The PDK used here is ASAP7 with modified .lib files: the timing, capacitance and power values were changed, while the .lef, .gds and wire RC files are unchanged. All results below are for the modified .lib, and differ from what the original PDK gives.

## config.mk

```make
export PLATFORM = asap7
export DESIGN_NAME = ahb_arbiter
export DESIGN_NICKNAME = d
export VERILOG_FILES = /design/src/rtl/ahb_pkg.sv /design/src/rtl/ahb_arb_rr.sv /design/src/rtl/ahb_arbiter.sv
export SDC_FILE = /design/constraint.sdc
export NUM_CORES = 1
export LEC_CHECK = 0
export BUFFER_PORTS_ARGS = -buffer_cell BUFx2_ASAP7_75t_R
export CORE_ASPECT_RATIO = 1.5
export CORE_MARGIN = 0.75
export CORE_UTILIZATION = 43
export CORNER = TC
export DETAILED_ROUTE_END_ITERATION = 12
export PLACE_DENSITY_LB_ADDON = 0.05
export SLEW_MARGIN = 20
export SYNTH_ARGS = -nofsm -noshare
export SYNTH_HDL_FRONTEND = slang
export SYNTH_SLANG_ARGS = --single-unit
export TC_NLDM_LIB_FILES = /design/modified/asap7sc7p5t_AO_RVT_TT_nldm_211120.lib /design/modified/asap7sc7p5t_INVBUF_RVT_TT_nldm_220122.lib /design/modified/asap7sc7p5t_OA_RVT_TT_nldm_211120.lib /design/modified/asap7sc7p5t_SIMPLE_RVT_TT_nldm_211120.lib /design/modified/asap7sc7p5t_SEQ_RVT_TT_nldm_220123.lib
```

## constraint.sdc

```tcl
# times in ps, capacitances in fF
create_clock -name hclk -period 350 [get_ports hclk]
set_input_delay 52.5 -clock hclk [delete_from_list [all_inputs] [get_ports hclk]]
set_output_delay 52.5 -clock hclk [all_outputs]
set_load 1 [all_outputs]
```

## src/rtl/ahb_pkg.sv

```systemverilog
// Shared AHB encodings, master id type and arbiter state enum for the
// two-master AHB-Lite arbiter.
package ahb_pkg;

  localparam logic [1:0] HTRANS_IDLE   = 2'b00;
  localparam logic [1:0] HTRANS_BUSY   = 2'b01;
  localparam logic [1:0] HTRANS_NONSEQ = 2'b10;
  localparam logic [1:0] HTRANS_SEQ    = 2'b11;

  // bit0 = data port master, bit1 = instruction fetch master
  typedef logic mid_t;

  localparam int AHB_MAX_HOLD = 16;

  typedef enum logic {
    PARK = 1'b0,
    OWN  = 1'b1
  } arb_state_e;

endpackage

```

## src/rtl/ahb_arb_rr.sv

```systemverilog
// Two-way round-robin picker: a lone requester wins outright, a tie goes
// to the master named by the pointer.
module ahb_arb_rr
  import ahb_pkg::*;
(
  input  logic [1:0] req,
  input  mid_t       ptr,
  output mid_t       win
);

  always_comb begin
    win = ptr;
    if (req[0] && !req[1]) win = 1'b0;
    else if (req[1] && !req[0]) win = 1'b1;
  end

endmodule

```

## src/rtl/ahb_arbiter.sv

```systemverilog
// Two-master AHB arbiter with bus parking, round-robin tie break, a per-tenure
// transfer limit and lock support; muxes address and write-data phases.
module ahb_arbiter
  import ahb_pkg::*;
#(
  parameter int ADDR_W         = 32,
  parameter int DATA_W         = 32,
  parameter int DEFAULT_MASTER = 1,
  parameter int MAX_HOLD       = AHB_MAX_HOLD
) (
  input  logic              hclk,
  input  logic              hresetn,
  input  logic [1:0]        hbusreq_m,
  input  logic [1:0]        hlock_m,
  input  logic [ADDR_W-1:0] haddr_m0,
  input  logic [ADDR_W-1:0] haddr_m1,
  input  logic [1:0]        htrans_m0,
  input  logic [1:0]        htrans_m1,
  input  logic              hwrite_m0,
  input  logic              hwrite_m1,
  input  logic [2:0]        hsize_m0,
  input  logic [2:0]        hsize_m1,
  input  logic [DATA_W-1:0] hwdata_m0,
  input  logic [DATA_W-1:0] hwdata_m1,
  input  logic              hready,
  output logic [1:0]        hgrant_m,
  output logic              hmaster,
  output logic              hmaster_d,
  output logic              hmastlock,
  output logic [ADDR_W-1:0] haddr,
  output logic [1:0]        htrans,
  output logic              hwrite,
  output logic [2:0]        hsize,
  output logic [DATA_W-1:0] hwdata
);

  localparam mid_t       DEF_M    = mid_t'(DEFAULT_MASTER);
  localparam logic [4:0] HOLD_MAX = 5'(MAX_HOLD);

  arb_state_e state, state_nxt;
  mid_t       owner_nxt, ptr, ptr_nxt, rr_win, other;
  logic [4:0] cnt, cnt_nxt, cnt_acc;
  logic       lock_nxt, armed, start, arb_pt, xfer;

  function automatic logic [4:0] sat_inc(input logic [4:0] v);
    return (v >= HOLD_MAX) ? HOLD_MAX : v + 5'd1;
  endfunction

  assign haddr  = hmaster   ? haddr_m1  : haddr_m0;
  assign htrans = hmaster   ? htrans_m1 : htrans_m0;
  assign hwrite = hmaster   ? hwrite_m1 : hwrite_m0;
  assign hsize  = hmaster   ? hsize_m1  : hsize_m0;
  assign hwdata = hmaster_d ? hwdata_m1 : hwdata_m0;

  assign other  = ~hmaster;
  assign xfer   = (htrans == HTRANS_NONSEQ) || (htrans == HTRANS_SEQ);
  // armed keeps the first edge after reset release decision-free
  assign arb_pt = armed && hready && (htrans != HTRANS_SEQ) && (htrans != HTRANS_BUSY);

  ahb_arb_rr u_rr (
    .req (hbusreq_m),
    .ptr (ptr),
    .win (rr_win)
  );

  always_comb begin
    state_nxt = state;
    owner_nxt = hmaster;
    ptr_nxt   = ptr;
    cnt_nxt   = cnt;
    lock_nxt  = hmastlock;
    start     = 1'b0;
    cnt_acc   = xfer ? sat_inc(cnt) : cnt;
    if (hready) begin
      if (arb_pt) begin
        case (state)
          PARK: begin
            if (|hbusreq_m) begin
              state_nxt = OWN;
              owner_nxt = rr_win;
              start     = 1'b1;
            end
          end
          OWN: begin
            if (hbusreq_m[hmaster]) begin
              // the transfer accepted this cycle counts toward the limit
              if (hbusreq_m[other] && !hlock_m[hmaster] && cnt_acc == HOLD_MAX) begin
                owner_nxt = other;
                start     = 1'b1;
              end
            end else if (hbusreq_m[other]) begin
              owner_nxt = other;
              start     = 1'b1;
            end else begin
              state_nxt = PARK;
              owner_nxt = DEF_M;
            end
          end
          default: ;
        endcase
      end
      cnt_nxt  = (state_nxt == OWN && !start) ? cnt_acc : 5'd0;
      if (start || owner_nxt != hmaster) ptr_nxt = ~owner_nxt;
      lock_nxt = (state_nxt == OWN) && hlock_m[owner_nxt];
    end
  end

  always_ff @(posedge hclk or negedge hresetn) begin
    if (!hresetn) begin
      state     <= PARK;
      hmaster   <= DEF_M;
      hmaster_d <= DEF_M;
      hgrant_m  <= {DEF_M, ~DEF_M};
      hmastlock <= 1'b0;
      ptr       <= 1'b0;
      cnt       <= 5'd0;
      armed     <= 1'b0;
    end else begin
      state     <= state_nxt;
      hmaster   <= owner_nxt;
      hgrant_m  <= {owner_nxt, ~owner_nxt};
      hmastlock <= lock_nxt;
      ptr       <= ptr_nxt;
      cnt       <= cnt_nxt;
      armed     <= 1'b1;
      if (hready) hmaster_d <= hmaster;
    end
  end

endmodule

```

## asap7_excerpts/config.mk

```make
# Excerpt of asap7/config.mk
# A value set with ?= is a default, which the design's own settings replace.
export DONT_USE_CELLS          = *x1p*_ASAP7* *xp*_ASAP7*
export DONT_USE_CELLS          += SDF* ICG*
export PLACE_DENSITY ?= 0.60
export MIN_ROUTING_LAYER       ?= M2
export MIN_CLK_ROUTING_LAYER   ?= M4
export MAX_ROUTING_LAYER       ?= M7
```

## asap7_excerpts/tech.lef

```lef
# Excerpt of asap7/lef/asap7_tech_1x_201209.lef
LAYER M1
  TYPE ROUTING ;
  DIRECTION VERTICAL ;
  PITCH 0.036 ;
  WIDTH 0.018 ;
END M1
LAYER M2
  TYPE ROUTING ;
  DIRECTION HORIZONTAL ;
  WIDTH 0.018 ;
  PITCH 0.045 0.036 ;
END M2
LAYER M3
  TYPE ROUTING ;
  DIRECTION VERTICAL ;
  PITCH 0.036 ;
  WIDTH 0.018 ;
END M3
LAYER M4
  TYPE ROUTING ;
  DIRECTION HORIZONTAL ;
  PITCH 0.048 ;
  WIDTH 0.024 ;
END M4
LAYER M5
  TYPE ROUTING ;
  DIRECTION VERTICAL ;
  PITCH 0.048 ;
  WIDTH 0.024 ;
END M5
LAYER M6
  TYPE ROUTING ;
  DIRECTION HORIZONTAL ;
  PITCH 0.064 ;
  WIDTH 0.032 ;
END M6
LAYER M7
  TYPE ROUTING ;
  DIRECTION VERTICAL ;
  PITCH 0.064 ;
  WIDTH 0.032 ;
  TYPE ROUTING ;
  DIRECTION VERTICAL ;
END M7
# Excerpt of asap7/lef/asap7sc7p5t_28_R_1x_220121a.lef
SITE asap7sc7p5t
  CLASS CORE ;
  SIZE 0.054 BY 0.270 ;
END asap7sc7p5t
```

## asap7_excerpts/setRC.tcl

```tcl
# Excerpt of asap7/setRC.tcl
# kohm/um and fF/um, for estimates until the routed wires are extracted.
set_layer_rc -layer M2 -resistance 4.62311E-02 -capacitance 1.84542E-01
set_layer_rc -layer M3 -resistance 3.63251E-02 -capacitance 1.53955E-01
set_layer_rc -layer M4 -resistance 2.03083E-02 -capacitance 1.89434E-01
set_layer_rc -layer M5 -resistance 1.93005E-02 -capacitance 1.71593E-01
set_layer_rc -layer M6 -resistance 1.18619E-02 -capacitance 1.76146E-01
set_layer_rc -layer M7 -resistance 1.25311E-02 -capacitance 1.47030E-01
set_wire_rc -signal -resistance 3.23151E-02 -capacitance 1.73323E-01
set_wire_rc -clock -resistance 5.13971E-02 -capacitance 1.44549E-01
```

## asap7_excerpts/modified/cells.lib

```liberty
/* Modified .lib (not the original ASAP7 values) */
/* Excerpt of the modified library that the flow read. It holds, for a selection of cell families,
   the type with the most instances after synthesis (run 1). Some cells of the worst setup path
   after synthesis (run 1) are included. Some of that path's arcs have their delay table, with only
   the index points near the path's slews and loads. Of an arc's conditions, only those that set its
   delay on the path are kept. Further tables are examples, with their first few index points only.
   Units and nominal conditions, the same in each file, are given once. Everything else is left out.
   */
/* /design/modified/asap7sc7p5t_AO_RVT_TT_nldm_211120.lib (modified) */
library (asap7sc7p5t_AO_RVT_TT_nldm_211120) {
  delay_model : table_lookup;
  capacitive_load_unit (1,ff);
  leakage_power_unit : "1pW";
  time_unit : "1ps";
  voltage_unit : "1V";
  input_threshold_pct_fall : 50;
  input_threshold_pct_rise : 50;
  nom_voltage : 0.7;
  output_threshold_pct_fall : 50;
  output_threshold_pct_rise : 50;
  slew_lower_threshold_pct_fall : 10;
  slew_lower_threshold_pct_rise : 10;
  slew_upper_threshold_pct_fall : 90;
  slew_upper_threshold_pct_rise : 90;
  lu_table_template (delay_template_7x7_x1) {
    variable_1 : input_net_transition;
    variable_2 : total_output_net_capacitance;
  }
  power_lut_template (power_template_7x7_x1) {
    variable_1 : input_transition_time;
    variable_2 : total_output_net_capacitance;
  }
  cell (AO21x1_ASAP7_75t_R) {
    area : 0.08748;
    leakage_power () {
      value : 90.9998;
    }
    pin (Y) {
      direction : output;
      function : "(A1 * A2) + (B)";
      max_capacitance : 46.08;
      internal_power () {
        related_pin : "B";
        when : "(!A1 * !A2)";
        rise_power (power_template_7x7_x1) {
          index_1 ("5, 10");
          index_2 ("0.72, 1.44");
          values ( \
            "0.0586218, 0.0609731", \
            "0.056209, 0.0584275" \
          );
        }
      }
    }
    pin (A1) {
      direction : input;
      capacitance : 0.417019;
      rise_capacitance : 0.417019;
      fall_capacitance : 0.410609;
    }
    pin (A2) {
      direction : input;
      capacitance : 0.427515;
      rise_capacitance : 0.427515;
      fall_capacitance : 0.427207;
    }
    pin (B) {
      direction : input;
      capacitance : 0.428053;
      rise_capacitance : 0.423382;
      fall_capacitance : 0.428053;
    }
  }
  cell (AO221x1_ASAP7_75t_R) {
    area : 0.1458;
    pin (Y) {
      direction : output;
      function : "(A1 * A2) + (B1 * B2) + (C)";
      max_capacitance : 46.08;
      timing () {
        related_pin : "B2";
        timing_sense : positive_unate;
        timing_type : combinational;
        when : "(A1 * !A2 * B1 * !C)";
        cell_fall (delay_template_7x7_x1) {
          index_1 ("10, 20");
          index_2 ("1.44, 2.88, 5.76");
          values ( \
            "21.0099, 24.8789, 31.583", \
            "22.8675, 26.7359, 33.4387" \
          );
        }
      }
    }
    pin (A1) {
      direction : input;
      capacitance : 0.353932;
      rise_capacitance : 0.348691;
      fall_capacitance : 0.353932;
    }
    pin (A2) {
      direction : input;
      capacitance : 0.328205;
      rise_capacitance : 0.326544;
      fall_capacitance : 0.328205;
    }
    pin (B1) {
      direction : input;
      capacitance : 0.388377;
      rise_capacitance : 0.388234;
      fall_capacitance : 0.388377;
    }
    pin (B2) {
      direction : input;
      capacitance : 0.363715;
      rise_capacitance : 0.363715;
      fall_capacitance : 0.359554;
    }
    pin (C) {
      direction : input;
      capacitance : 0.361243;
      rise_capacitance : 0.356439;
      fall_capacitance : 0.361243;
    }
  }
}
/* /design/modified/asap7sc7p5t_INVBUF_RVT_TT_nldm_220122.lib (modified) */
library (asap7sc7p5t_INVBUF_RVT_TT_nldm_211120) {
  lu_table_template (delay_template_7x7_x1) {
    variable_1 : input_net_transition;
    variable_2 : total_output_net_capacitance;
  }
  power_lut_template (power_template_7x7_x1) {
    variable_1 : input_transition_time;
    variable_2 : total_output_net_capacitance;
  }
  cell (BUFx2_ASAP7_75t_R) {
    area : 0.0729;
    leakage_power () {
      value : 61.3917;
    }
    pin (Y) {
      direction : output;
      function : "A";
      max_capacitance : 92.16;
      internal_power () {
        related_pin : "A";
        rise_power (power_template_7x7_x1) {
          index_1 ("5, 10");
          index_2 ("1.44, 2.88, 5.76");
          values ( \
            "0.0886344, 0.092873, 0.0967006", \
            "0.0867755, 0.0906622, 0.0949967" \
          );
        }
      }
    }
    pin (A) {
      direction : input;
      capacitance : 0.486194;
      rise_capacitance : 0.486194;
      fall_capacitance : 0.486149;
    }
  }
  cell (BUFx6f_ASAP7_75t_R) {
    area : 0.1458;
    pin (Y) {
      direction : output;
      function : "A";
      max_capacitance : 184.32;
      timing () {
        related_pin : "A";
        timing_sense : positive_unate;
        timing_type : combinational;
        cell_fall (delay_template_7x7_x1) {
          index_1 ("5, 10, 20, 40");
          index_2 ("2.88, 5.76, 11.52, 23.04");
          values ( \
            "12.6846, 14.4834, 17.4913, 22.8602", \
            "14.1486, 15.949, 18.9629, 24.3401", \
            "17.0083, 18.7831, 21.7974, 27.1618", \
            "21.819, 23.6818, 26.8008, 32.2092" \
          );
        }
      }
    }
    pin (A) {
      direction : input;
      capacitance : 1.09461;
      rise_capacitance : 1.09354;
      fall_capacitance : 1.09461;
    }
  }
  cell (INVx1_ASAP7_75t_R) {
    area : 0.04374;
    leakage_power () {
      value : 23.0215;
    }
    pin (Y) {
      direction : output;
      function : "!A";
      max_capacitance : 46.08;
    }
    pin (A) {
      direction : input;
      capacitance : 0.576533;
      rise_capacitance : 0.576533;
      fall_capacitance : 0.576272;
    }
  }
  cell (INVx4_ASAP7_75t_R) {
    area : 0.08748;
    pin (Y) {
      direction : output;
      function : "!A";
      max_capacitance : 184.32;
      timing () {
        related_pin : "A";
        timing_sense : negative_unate;
        timing_type : combinational;
        cell_fall (delay_template_7x7_x1) {
          index_1 ("20, 40, 80");
          index_2 ("2.88, 5.76, 11.52");
          values ( \
            "7.07182, 9.5346, 13.3252", \
            "9.26195, 12.7057, 17.8056", \
            "12.0572, 16.8237, 23.9035" \
          );
        }
      }
    }
    pin (A) {
      direction : input;
      capacitance : 2.1729;
      rise_capacitance : 2.17257;
      fall_capacitance : 2.1729;
    }
  }
}
/* /design/modified/asap7sc7p5t_OA_RVT_TT_nldm_211120.lib (modified) */
library (asap7sc7p5t_OA_RVT_TT_nldm_211120) {
  lu_table_template (delay_template_7x7_x1) {
    variable_1 : input_net_transition;
    variable_2 : total_output_net_capacitance;
  }
  cell (OA211x2_ASAP7_75t_R) {
    area : 0.11664;
    pin (Y) {
      direction : output;
      function : "(A1 * B * C) + (A2 * B * C)";
      max_capacitance : 92.16;
      timing () {
        related_pin : "A2";
        timing_sense : positive_unate;
        timing_type : combinational;
        cell_fall (delay_template_7x7_x1) {
          index_1 ("5, 10");
          index_2 ("1.44, 2.88");
          values ( \
            "24.2995, 27.3567", \
            "25.323, 28.3711" \
          );
        }
      }
    }
    pin (A1) {
      direction : input;
      capacitance : 0.444164;
      rise_capacitance : 0.439642;
      fall_capacitance : 0.444164;
    }
    pin (A2) {
      direction : input;
      capacitance : 0.470386;
      rise_capacitance : 0.470152;
      fall_capacitance : 0.470386;
    }
    pin (B) {
      direction : input;
      capacitance : 0.358369;
      rise_capacitance : 0.358369;
      fall_capacitance : 0.35267;
    }
    pin (C) {
      direction : input;
      capacitance : 0.368053;
      rise_capacitance : 0.368053;
      fall_capacitance : 0.360229;
    }
  }
  cell (OA21x2_ASAP7_75t_R) {
    area : 0.10206;
    leakage_power () {
      value : 97.8021;
    }
    pin (Y) {
      direction : output;
      function : "(A1 * B) + (A2 * B)";
      max_capacitance : 92.16;
    }
    pin (A1) {
      direction : input;
      capacitance : 0.504762;
      rise_capacitance : 0.497902;
      fall_capacitance : 0.504762;
    }
    pin (A2) {
      direction : input;
      capacitance : 0.532251;
      rise_capacitance : 0.531371;
      fall_capacitance : 0.532251;
    }
    pin (B) {
      direction : input;
      capacitance : 0.521115;
      rise_capacitance : 0.521115;
      fall_capacitance : 0.514251;
    }
  }
}
/* /design/modified/asap7sc7p5t_SIMPLE_RVT_TT_nldm_211120.lib (modified) */
library (asap7sc7p5t_SIMPLE_RVT_TT_nldm_211120) {
  lu_table_template (delay_template_7x7_x1) {
    variable_1 : input_net_transition;
    variable_2 : total_output_net_capacitance;
  }
  power_lut_template (power_template_7x7_x1) {
    variable_1 : input_transition_time;
    variable_2 : total_output_net_capacitance;
  }
  cell (AND2x2_ASAP7_75t_R) {
    area : 0.08748;
    leakage_power () {
      value : 112.34;
    }
    pin (Y) {
      direction : output;
      function : "(A * B)";
      max_capacitance : 92.16;
      internal_power () {
        related_pin : "B";
        rise_power (power_template_7x7_x1) {
          index_1 ("5, 10");
          index_2 ("1.44, 2.88");
          values ( \
            "0.113813, 0.118966", \
            "0.111615, 0.116711" \
          );
        }
      }
    }
    pin (A) {
      direction : input;
      capacitance : 0.454326;
      rise_capacitance : 0.454326;
      fall_capacitance : 0.441897;
    }
    pin (B) {
      direction : input;
      capacitance : 0.494743;
      rise_capacitance : 0.494463;
      fall_capacitance : 0.494743;
    }
  }
  cell (AND2x4_ASAP7_75t_R) {
    area : 0.1458;
    pin (Y) {
      direction : output;
      function : "(A * B)";
      max_capacitance : 184.32;
      timing () {
        related_pin : "A";
        timing_sense : positive_unate;
        timing_type : combinational;
        cell_fall (delay_template_7x7_x1) {
          index_1 ("5, 10, 20");
          index_2 ("2.88, 5.76, 11.52");
          values ( \
            "12.9256, 14.9903, 18.5283", \
            "14.0958, 16.1648, 19.704", \
            "16.5821, 18.6628, 22.1835" \
          );
        }
      }
    }
    pin (A) {
      direction : input;
      capacitance : 0.961451;
      rise_capacitance : 0.961451;
      fall_capacitance : 0.940132;
    }
    pin (B) {
      direction : input;
      capacitance : 0.927232;
      rise_capacitance : 0.926323;
      fall_capacitance : 0.927232;
    }
  }
  cell (NAND2x1_ASAP7_75t_R) {
    area : 0.08748;
    leakage_power () {
      value : 40.1436;
    }
    pin (Y) {
      direction : output;
      function : "(!A) + (!B)";
      max_capacitance : 46.08;
      timing () {
        related_pin : "A";
        timing_sense : negative_unate;
        timing_type : combinational;
        cell_rise (delay_template_7x7_x1) {
          index_1 ("5, 10, 20");
          index_2 ("0.72, 1.44, 2.88");
          values ( \
            "6.22626, 8.00478, 11.4737", \
            "7.2555, 9.0924, 12.5497", \
            "9.45042, 11.2527, 14.7529" \
          );
        }
      }
    }
    pin (A) {
      direction : input;
      capacitance : 0.782245;
      rise_capacitance : 0.782245;
      fall_capacitance : 0.753637;
    }
    pin (B) {
      direction : input;
      capacitance : 0.782361;
      rise_capacitance : 0.781186;
      fall_capacitance : 0.782361;
    }
  }
  cell (NOR2x1_ASAP7_75t_R) {
    area : 0.08748;
    leakage_power () {
      value : 59.0852;
    }
    pin (Y) {
      direction : output;
      function : "(!A * !B)";
      max_capacitance : 46.08;
      timing () {
        related_pin : "A";
        timing_sense : negative_unate;
        timing_type : combinational;
        cell_rise (delay_template_7x7_x1) {
          index_1 ("5, 10");
          index_2 ("0.72, 1.44, 2.88");
          values ( \
            "6.2674, 8.16202, 11.8945", \
            "7.28277, 9.19235, 12.9442" \
          );
        }
      }
    }
    pin (A) {
      direction : input;
      capacitance : 0.771047;
      rise_capacitance : 0.742082;
      fall_capacitance : 0.771047;
    }
    pin (B) {
      direction : input;
      capacitance : 0.783229;
      rise_capacitance : 0.783229;
      fall_capacitance : 0.781327;
    }
  }
  cell (OR3x1_ASAP7_75t_R) {
    area : 0.08748;
    leakage_power () {
      value : 87.92;
    }
    pin (Y) {
      direction : output;
      function : "(A) + (B) + (C)";
      max_capacitance : 46.08;
      timing () {
        related_pin : "A";
        timing_sense : positive_unate;
        timing_type : combinational;
        cell_rise (delay_template_7x7_x1) {
          index_1 ("5, 10");
          index_2 ("0.72, 1.44, 2.88");
          values ( \
            "9.71243, 11.9464, 16.1919", \
            "10.9357, 13.1655, 17.4177" \
          );
        }
      }
    }
    pin (A) {
      direction : input;
      capacitance : 0.443632;
      rise_capacitance : 0.443632;
      fall_capacitance : 0.442059;
    }
    pin (B) {
      direction : input;
      capacitance : 0.414797;
      rise_capacitance : 0.406307;
      fall_capacitance : 0.414797;
    }
    pin (C) {
      direction : input;
      capacitance : 0.415011;
      rise_capacitance : 0.40573;
      fall_capacitance : 0.415011;
    }
  }
  cell (TIEHIx1_ASAP7_75t_R) {
    area : 0.04374;
    leakage_power () {
      value : 0.701466;
    }
    pin (H) {
      direction : output;
      function : "1";
    }
  }
}
/* /design/modified/asap7sc7p5t_SEQ_RVT_TT_nldm_220123.lib (modified) */
library (asap7sc7p5t_SEQ_RVT_TT_nldm_220123) {
  lu_table_template (delay_template_7x7) {
    variable_1 : input_net_transition;
    variable_2 : total_output_net_capacitance;
  }
  cell (DFFASRHQNx1_ASAP7_75t_R) {
    area : 0.37908;
    leakage_power () {
      value : 147.163;
    }
    pin (QN) {
      direction : output;
      function : "IQN";
      max_capacitance : 46.08;
      timing () {
        related_pin : "CLK";
        timing_sense : non_unate;
        timing_type : rising_edge;
        cell_fall (delay_template_7x7) {
          index_1 ("5, 10");
          index_2 ("0.72, 1.44, 2.88");
          values ( \
            "36.0982, 40.1118, 46.3791", \
            "37.2792, 41.302, 47.5723" \
          );
        }
      }
    }
    pin (CLK) {
      direction : input;
      capacitance : 0.337916;
      rise_capacitance : 0.337916;
      fall_capacitance : 0.3366;
    }
    pin (D) {
      direction : input;
      capacitance : 0.410026;
      rise_capacitance : 0.410026;
      fall_capacitance : 0.407891;
    }
    pin (RESETN) {
      direction : input;
      capacitance : 0.540047;
      rise_capacitance : 0.540047;
      fall_capacitance : 0.538247;
    }
    pin (SETN) {
      direction : input;
      capacitance : 0.787999;
      rise_capacitance : 0.786385;
      fall_capacitance : 0.787999;
    }
    ff (IQN,IQNN) {
      clear : "!SETN";
      clocked_on : "CLK";
      next_state : "!D";
      preset : "!RESETN";
    }
  }
}
```

The following results are with the modified .lib, not the original.
# ---- Cells and area after synthesis (run 1), for the excerpt's cell types
# cell n total_area_um2
set synth_cell_usage {}
lappend synth_cell_usage {BUFx2 85 6.196}
lappend synth_cell_usage {AO21x1 73 6.386}
lappend synth_cell_usage {AND2x2 72 6.299}
lappend synth_cell_usage {INVx1 16 0.700}
lappend synth_cell_usage {DFFASRHQNx1 12 4.549}
lappend synth_cell_usage {OA21x2 8 0.816}
lappend synth_cell_usage {NAND2x1 7 0.612}
lappend synth_cell_usage {NOR2x1 7 0.612}
lappend synth_cell_usage {OR3x1 5 0.437}
lappend synth_cell_usage {AO221x1 2 0.292}
lappend synth_cell_usage {BUFx6f 2 0.292}
lappend synth_cell_usage {OA211x2 2 0.233}
lappend synth_cell_usage {AND2x4 1 0.146}
lappend synth_cell_usage {INVx4 1 0.087}
lappend synth_cell_usage {TIEHIx1 1 0.044}
lappend synth_cell_usage {{types not in the excerpt (12)} 25 2.916}
lappend synth_cell_usage {{all cells} 319 30.618}

# ---- Worst setup path after synthesis (run 1), arc by arc
# OpenSTA, ideal clock, no wires.
dict set report synth_path_start {
  kind {register to register}
  launch_clock_arrival_ps 0.0
}
# cell pins edges input_transition_ps fanout load_cap_fF cell_delay_ps
set synth_path_arcs {}
lappend synth_path_arcs {DFFASRHQNx1 {CLK -> QN} {rise -> fall} 0.0 1 1.09 37.0}
lappend synth_path_arcs {BUFx6f {A -> Y} {fall -> fall} 17.0 10 6.91 18.5}
lappend synth_path_arcs {AND2x4 {A -> Y} {fall -> fall} 10.1 1 0.85 12.7}
lappend synth_path_arcs {AOI21x1 {B -> Y} {fall -> rise} 4.3 6 4.72 16.8}
lappend synth_path_arcs {INVx4 {A -> Y} {rise -> fall} 30.6 8 4.44 9.8}
lappend synth_path_arcs {OA21x2 {A1 -> Y} {fall -> fall} 10.7 1 0.47 17.7}
lappend synth_path_arcs {OA211x2 {A2 -> Y} {fall -> fall} 6.3 3 1.64 25.0}
lappend synth_path_arcs {AO221x1 {B2 -> Y} {fall -> fall} 12.5 3 1.57 21.8}
lappend synth_path_arcs {AO21x1 {A1 -> Y} {fall -> fall} 11.7 1 1.09 15.1}
lappend synth_path_arcs {BUFx6f {A -> Y} {fall -> fall} 8.0 7 5.74 15.3}
lappend synth_path_arcs {OA21x2 {A2 -> Y} {fall -> fall} 9.0 1 1.10 18.5}
lappend synth_path_arcs {OAI22x1 {A2 -> Y} {fall -> rise} 7.9 1 0.41 7.5}
dict set report synth_path_end {
  t_arrival_ps 215.8
  required_time_ps 334.4
  path_slack_ps 118.5
}

The following results are with the modified .lib, not the original.
==> qor.csv, run 1 <==
stage,metric,value,unit
run_status,outcome,"complete, no violations",
finish,drive_gt1_share,66.74,%
synthesis,synth_largest_type_area_fraction,20.86,%
synthesis,synthMostInstantiatedCell,BUFx2_ASAP7_75t_R,
clock_tree,numClockSinks,12,
clock_tree,tritoncts,done,
clock_tree,cts-root-buf,BUFx2_ASAP7_75t_R,
routing,amount_of_wire_on_m3_after_detailed_routing,357,µm
timing,timing.max_slew.rel_slack,59.66,%
global_route,global_route.usage.total,9.917,%
die,die_area,99.28,µm²
critical_path,category_of_the_critical_setup_timing_path,reg2reg,
die,rows,38,
synthesis,synth_area_leaders,"AO21x1_ASAP7_75t_R 21%, AND2x2_ASAP7_75t_R 21%, BUFx2_ASAP7_75t_R 20%, DFFASRHQNx1_ASAP7_75t_R 15%, OA21x2_ASAP7_75t_R 2.7%",
routing,ant_nets,0,
global_route,grt_start_max_net_pins,46,
routing,route.layer.m2.wl,257,µm
timing,rsz0062_at_grt,no,
critical_path,reg2reg_depth,10,
routing,vias,3136,
timing,worstMarginPinSlew,129.1,ps
synthesis,synth.distinct_cells,27,
routing,routed_via_density,5.754,
clock_tree,htreeDepth,1,
place,dp_worst_setup_slack,71.08,ps
power,leakage,21.20,nW
critical_path,cp_data_arrival_time,298,ps
clock_tree,clock_tree_buffer_depth,2,
die,floorplan.initialDensity,43.51,%
power,pwrdens,9176,nW/µm²
routing,wire_per_inst,1.556,µm
flow_run,max_cap_viol_count,0,
power,vdd.ir_drop.worst,1843,µV
timing,fin_crit,279.0,ps
critical_path,critical_path.max_fanout,45,
timing,hold_violation_total_from_the_final_report,0,
critical_path,worst_path_most_repeated_cell,AO21x1_ASAP7_75t_R,
die,area_inside_the_core_boundary,70.36,µm²
timing,final.setup.worst_slack,71.03,ps
critical_path,critical_path_required,369,ps
die,die_h,11.83,µm
synthesis,mapped_avg_cell_area,0.09598,µm²
routing,detail_route.first_pass.iterations,2,
clock_tree,clock_transition_at_the_register_clock_pins_on_the_worst_setup_and_hold_paths_after_cts,15,ps
synthesis,ys_async_sr_fraction,100.0,%
critical_path,critical_path.max_stage_delay,44,ps
critical_path,crit_start,hgrant_m[1],
routing,drcViolationCount,0,
synthesis,ys.flop_type,DFFASRHQNx1_ASAP7_75t_R,
critical_path,cp-end-kind,register,
global_route,grt_first_pass_wirelength,1.291,mm
critical_path,regToRegSetupSlack,71,ps
timing,final-max-slew-violation-count,0,
routing,m4RoutedLength,137,µm
clock_tree,post_cts_hold_buffer_count,0,
finish,area_delta_synth_final,41.38,%
clock_tree,postCtsSetupRepairBufs,0,
finish,layout.nets,618,
clock_tree,numCtsBuffers,3,
critical_path,path_cells,"BUFx3, AND2x4, AOI21x1, INVx4, AO21x1, OA211x2, AO221x1, AO21x1, OA21x2, OAI22x1",
die,dieWidth,8.389,µm
synthesis,yosys.area.top_type,AO21x1_ASAP7_75t_R,
timing,timing.setup.tns,0,ps
synthesis,post_synth_inst_count,319,
routing,totalWireLength,848,µm
critical_path,startpoint_type,register,
hold_path,worstHoldPathType,in2async,
critical_path,r2r_end,cnt[0],
critical_path,regToRegStartpoint,hgrant_m[1],
global_route,globalRoute.totalOverflow,0,
global_route,first_global_vias,3047,
place,gpl.final_weighted_congestion,0.5860,
synthesis,synth_commonest_cells,"85 x BUFx2_ASAP7_75t_R, 73 x AO21x1_ASAP7_75t_R, 72 x AND2x2_ASAP7_75t_R",
critical_path,worst_path_max_delay_cell,DFFASRHQNx1_ASAP7_75t_R,
place,detailed_placer_s_ending_hpwl,734,µm
die,num_io_pins,222,
timing,max_clock_freq,3.585,GHz
timing,final.setup_skew,2.206,ps
synthesis,synth.yosys.seq_area_share,14.86,%
place,placement.io_buffers,221,
routing,drt_first_iter_violations,93,
clock_tree,clock_latency,30,ps
timing,finalSetupViolations,0,
timing,final.period_utilization,79.70,%
synthesis,synth_area,30.62,µm²
synthesis,synth_seq_cells,12,
critical_path,critPathBufInv,2,
synthesis,yosysWarnings,1,
clock_tree,post_cts_resized,0,
critical_path,timing.critical_path.max_delay_family,compound AO/OA/AOI/OAI gates,
finish,insertedDiodeCount,0,
-- cell usage in the layout, fill, tap and decap left out, drive strengths merged --
| cell | count |
|---|---|
| BUF | 226 |
| AO21 | 73 |
| AND2 | 73 |
| INV | 18 |
| TIEHI | 13 |
| DFFASRHQN | 12 |
| OA21 | 8 |
| NOR2 | 8 |
| NAND2 | 7 |
| AND3 | 5 |
| OR3 | 5 |
| OAI21 | 4 |
| OAI22 | 4 |
| AOI21 | 3 |
| OA211 | 2 |
| AND4 | 2 |
| AO221 | 2 |
| AO32 | 1 |
| OR4 | 1 |
| OA31 | 1 |
| AOI22 | 1 |
-- power by group --
part	leakage (nW)	internal (mW)	switching (mW)
sequential	1.03	0.0414	0.0149
clock	0.0921	0.00453	0.0105
combinational	20.1	0.145	0.181
total	21.2	0.191	0.206
-- per-layer routing --
layer	track usage [%]	vias up	share of wire [%]
M1	-	1266	-
M4	5.313	119	16
M3	19.26	271	42
M5	5.673	0	11
M7	0	-	0
M6	0	0	0
M2	18.79	1480	30
-- sequential cells by signal (all words and copies together), names as in the netlist --
signal     flops
hgrant_m       2
state          1
cnt            5
hmastlock      1
ptr            1
armed          1
hmaster_d      1
-- kinds of logic (layout without fill, tap and decap cells) --
family	Yosys count	count (layout)	synth area share [%]
simple gates	101	101	29.38
compound gates	99	99	31.38
flops	12	12	14.86
buf+inv	106	244	24.24
other cells	1	13	0.1429
-- cell type report --
type                    count  area [µm²]
fillers                   449       27.08
well taps                  76       2.216
multi-input cells         200       18.60
clock buffers               3      0.2187
flip-flops and latches     12       4.549
inverters                  18      0.8456
repair buffers            223       16.29
tie cells                  13      0.5686
-- worst max-delay path by stage --
stage                         to  slack (ps)  depth (start not counted)
after floorplan           cnt[0]         119                         11
after global placement    cnt[0]          71                         10
after detailed placement  cnt[0]          71                         10
after CTS                 cnt[0]          73                         10
after global routing      cnt[0]          60                         10
final                     cnt[0]          71                         10
-- per-stage QoR --
step / util [%] / instances / cell area [µm²] / power, mW / hold slack [ps]
after floorplan: - / 331 / 31.14 / 0.3419 / 34.10
final: 61.52 / 545 / 43.29 / 0.3972 / 24.01
after global placement: 61.21 / 542 / 43.07 / 0.3840 / 36.71
after detailed placement: 61.21 / 542 / 43.07 / 0.3859 / 36.60
after global routing: 61.52 / 545 / 43.29 / 0.4238 / 25.16
after CTS: 61.52 / 545 / 43.29 / 0.4014 / 24.83
No activity file was read; power rests on OpenSTA's default activity.
==> run 2, diff against run 1 <==
--- a/config.mk
+++ b/config.mk
@@ -8,7 +8,7 @@
 export BUFFER_PORTS_ARGS = -buffer_cell BUFx2_ASAP7_75t_R
 export CORE_ASPECT_RATIO = 1.5
 export CORE_MARGIN = 0.75
-export CORE_UTILIZATION = 43
+export CORE_UTILIZATION = 40
 export CORNER = TC
 export DETAILED_ROUTE_END_ITERATION = 12
 export PLACE_DENSITY_LB_ADDON = 0.05
==> constraint.sdc (replaced) <==
# times in ps, capacitances in fF
create_clock -name hclk -period 290 [get_ports hclk]
set_input_delay 43.5 -clock hclk [delete_from_list [all_inputs] [get_ports hclk]]
set_output_delay 43.5 -clock hclk [all_outputs]
set_load 1 [all_outputs]
The following results are with the modified .lib, not the original.
==> qor.csv, run 2 (same netlist as run 1, synthesis figures left out) <==
stage,metric,value,unit
run_status,outcome,"complete, no violations",
critical_path,worst_path_max_delay_cell,DFFASRHQNx1_ASAP7_75t_R,
routing,ant_nets,0,
global_route,grt_first_pass_wirelength,1.325,mm
die,dieWidth,8.643,µm
routing,drcViolationCount,0,
finish,most_frequent_cells_in_the_layout,"224 x BUFx2_ASAP7_75t_R, 73 x AO21x1_ASAP7_75t_R, 72 x AND2x2_ASAP7_75t_R",
power,clock_power_share,3.5,%
critical_path,path_cells,"INVx2, AOI21x1, OR4x1, OA211x2, AO221x1, AO21x1, OA21x2, OAI22x1",
clock_tree,htreeDepth,1,
routing,totalWireLength,837,µm
finish,largest_register_ff_count,5,
timing,final.setup_skew,2.167,ps
timing,final-max-slew-violation-count,0,
finish,max_flop_register,cnt,
place,placedCellCount,546,
critical_path,critical_path.max_stage_delay,61,ps
place,detailed_placer_s_ending_hpwl,740.2,µm
power,power.switching,0.2476,mW
timing,rsz0062_at_grt,no,
finish,area_delta_synth_final,42.14,%
power,vdd.ir_drop.worst,3057,µV
finish,insertedDiodeCount,0,
critical_path,critical_path_required,308,ps
power,leakage,21.31,nW
critical_path,cp_data_arrival_time,272,ps
clock_tree,clock_latency,30,ps
finish,largest_registers,"cnt x5, hgrant_m x2",
die,floorplan.initialDensity,40.79,%
critical_path,category_of_the_critical_setup_timing_path,reg2reg,
hold_path,worstHoldPathType,in2async,
clock_tree,post_cts_resized,0,
power,power.sequential.fraction,15.1,%
global_route,global_route.usage.total,9.327,%
flow_run,max_cap_viol_count,0,
timing,timing.setup.tns,0,ps
finish,final_cells,549,
power,cellInternalPower,0.2327,mW
place,placement.io_buffers,221,
finish,layout.nets,620,
power,comb_power_share,81.3,%
place,gpl.final_weighted_congestion,0.6063,
clock_tree,clock_transition_at_the_register_clock_pins_on_the_worst_setup_and_hold_paths_after_cts,14,ps
critical_path,startpoint_type,register,
timing,timing.max_slew.rel_slack,58.48,%
finish,postLayoutCoreUtil,57.98,%
timing,finalSetupViolations,0,
global_route,first_global_vias,3158,
finish,num-fill-cells,488,
global_route,globalRoute.totalOverflow,0,
routing,vias,3113,
finish,final_common_cell,BUFx2_ASAP7_75t_R,
die,rows,39,
routing,wire_per_inst,1.525,µm
clock_tree,cts-root-buf,BUFx2_ASAP7_75t_R,
clock_tree,postCtsSetupRepairBufs,0,
clock_tree,tritoncts,done,
die,die_h,12.22,µm
clock_tree,numCtsBuffers,3,
critical_path,critical_path.max_fanout,9,
routing,detail_route.first_pass.iterations,4,
critical_path,cp-end-kind,register,
timing,fin_crit,254.3,ps
clock_tree,clock_tree_buffer_depth,2,
die,die_area,105.6,µm²
power,netSwitchingFraction,51.54,%
timing,worstMarginPinSlew,132.9,ps
clock_tree,numClockSinks,12,
die,area_inside_the_core_boundary,75.06,µm²
clock_tree,post_cts_hold_buffer_count,0,
timing,hold_violation_total_from_the_final_report,0,
die,num_io_pins,222,
global_route,grt_start_max_net_pins,39,
timing,max_clock_freq,3.933,GHz
timing,final.period_utilization,87.68,%
routing,drt_first_iter_violations,54,
routing,routed_via_density,5.670,
power,pwrdens,11040,nW/µm²
finish,drive_gt1_share,66.88,%
run 2: cell types whose count changed in the layout (fill, tap and decap cells not counted):
cell               before  now
BUFx3_ASAP7_75t_R       2    4
run 2: stage by stage:
step / hold slack (ps) / total power [mW] / setup slack [ps] / instance area (µm²)
after global placement: 38.60 / 0.4686 / 36.40 / 43.30
after CTS: 16.02 / 0.4861 / 35.93 / 43.52
after global routing: 14.77 / 0.5127 / 26.94 / 43.52
final: 15.28 / 0.4803 / 35.73 / 43.52
after detailed placement: 37.98 / 0.4684 / 33.27 / 43.30
after floorplan: 25.10 / 0.4127 / 58.54 / 31.14
run 2: power groups by stage:
| stage | combinational, mW | clock [mW] | sequential, mW |
|---|---|---|---|
| after floorplan | 0.348 | 0 | 0.0649 |
| after global placement | 0.395 | 0 | 0.0733 |
| after detailed placement | 0.395 | 0 | 0.0738 |
| after CTS | 0.396 | 0.0175 | 0.0731 |
| after global routing | 0.419 | 0.0193 | 0.0749 |
| final | 0.391 | 0.0170 | 0.0727 |
run 2: layout make-up:
type	instances	area [µm²]	area share, %
sequential	12	4.549	10.45
tie	13	0.5686	1.307
timing repair buffer	225	16.46	37.82
multi-input combinational	200	18.60	42.75
clock buffer	3	0.2187	0.5025
inverter	18	0.8456	1.943
tap	78	2.274	5.226
run 2: path summary, 6_finish.rpt:
path	from	slack (ps)	to	cells after the start
worst min-delay path	hresetn	15	cnt[0]	1
worst max register to register	hgrant_m[1]	36	cnt[0]	8
max in group asynchronous	hresetn	252	hmaster_d	1
worst min register to register	ptr	37	ptr	1
min in group hclk	hready	37	cnt[3]	2
worst max-delay path	hgrant_m[1]	36	cnt[0]	8
run 2: routing by layer:
metal  GRT usage [%]  vias to the layer above  wire (µm)
M1                 -                     1270          -
M2             17.13                     1460        263
M3             17.99                      271        360
M4             5.040                      112        120
M5             5.944                        0         92
M6                 0                        0          0
M7                 0                        -          0
run 2: critical path: cells and delay by family (launching register included):
family	cells	cell delay (ps)
and+or+nand+nor	1	29
DFF	1	61
buffers and inverters	1	19
AOI/OAI and AO/OA	6	131
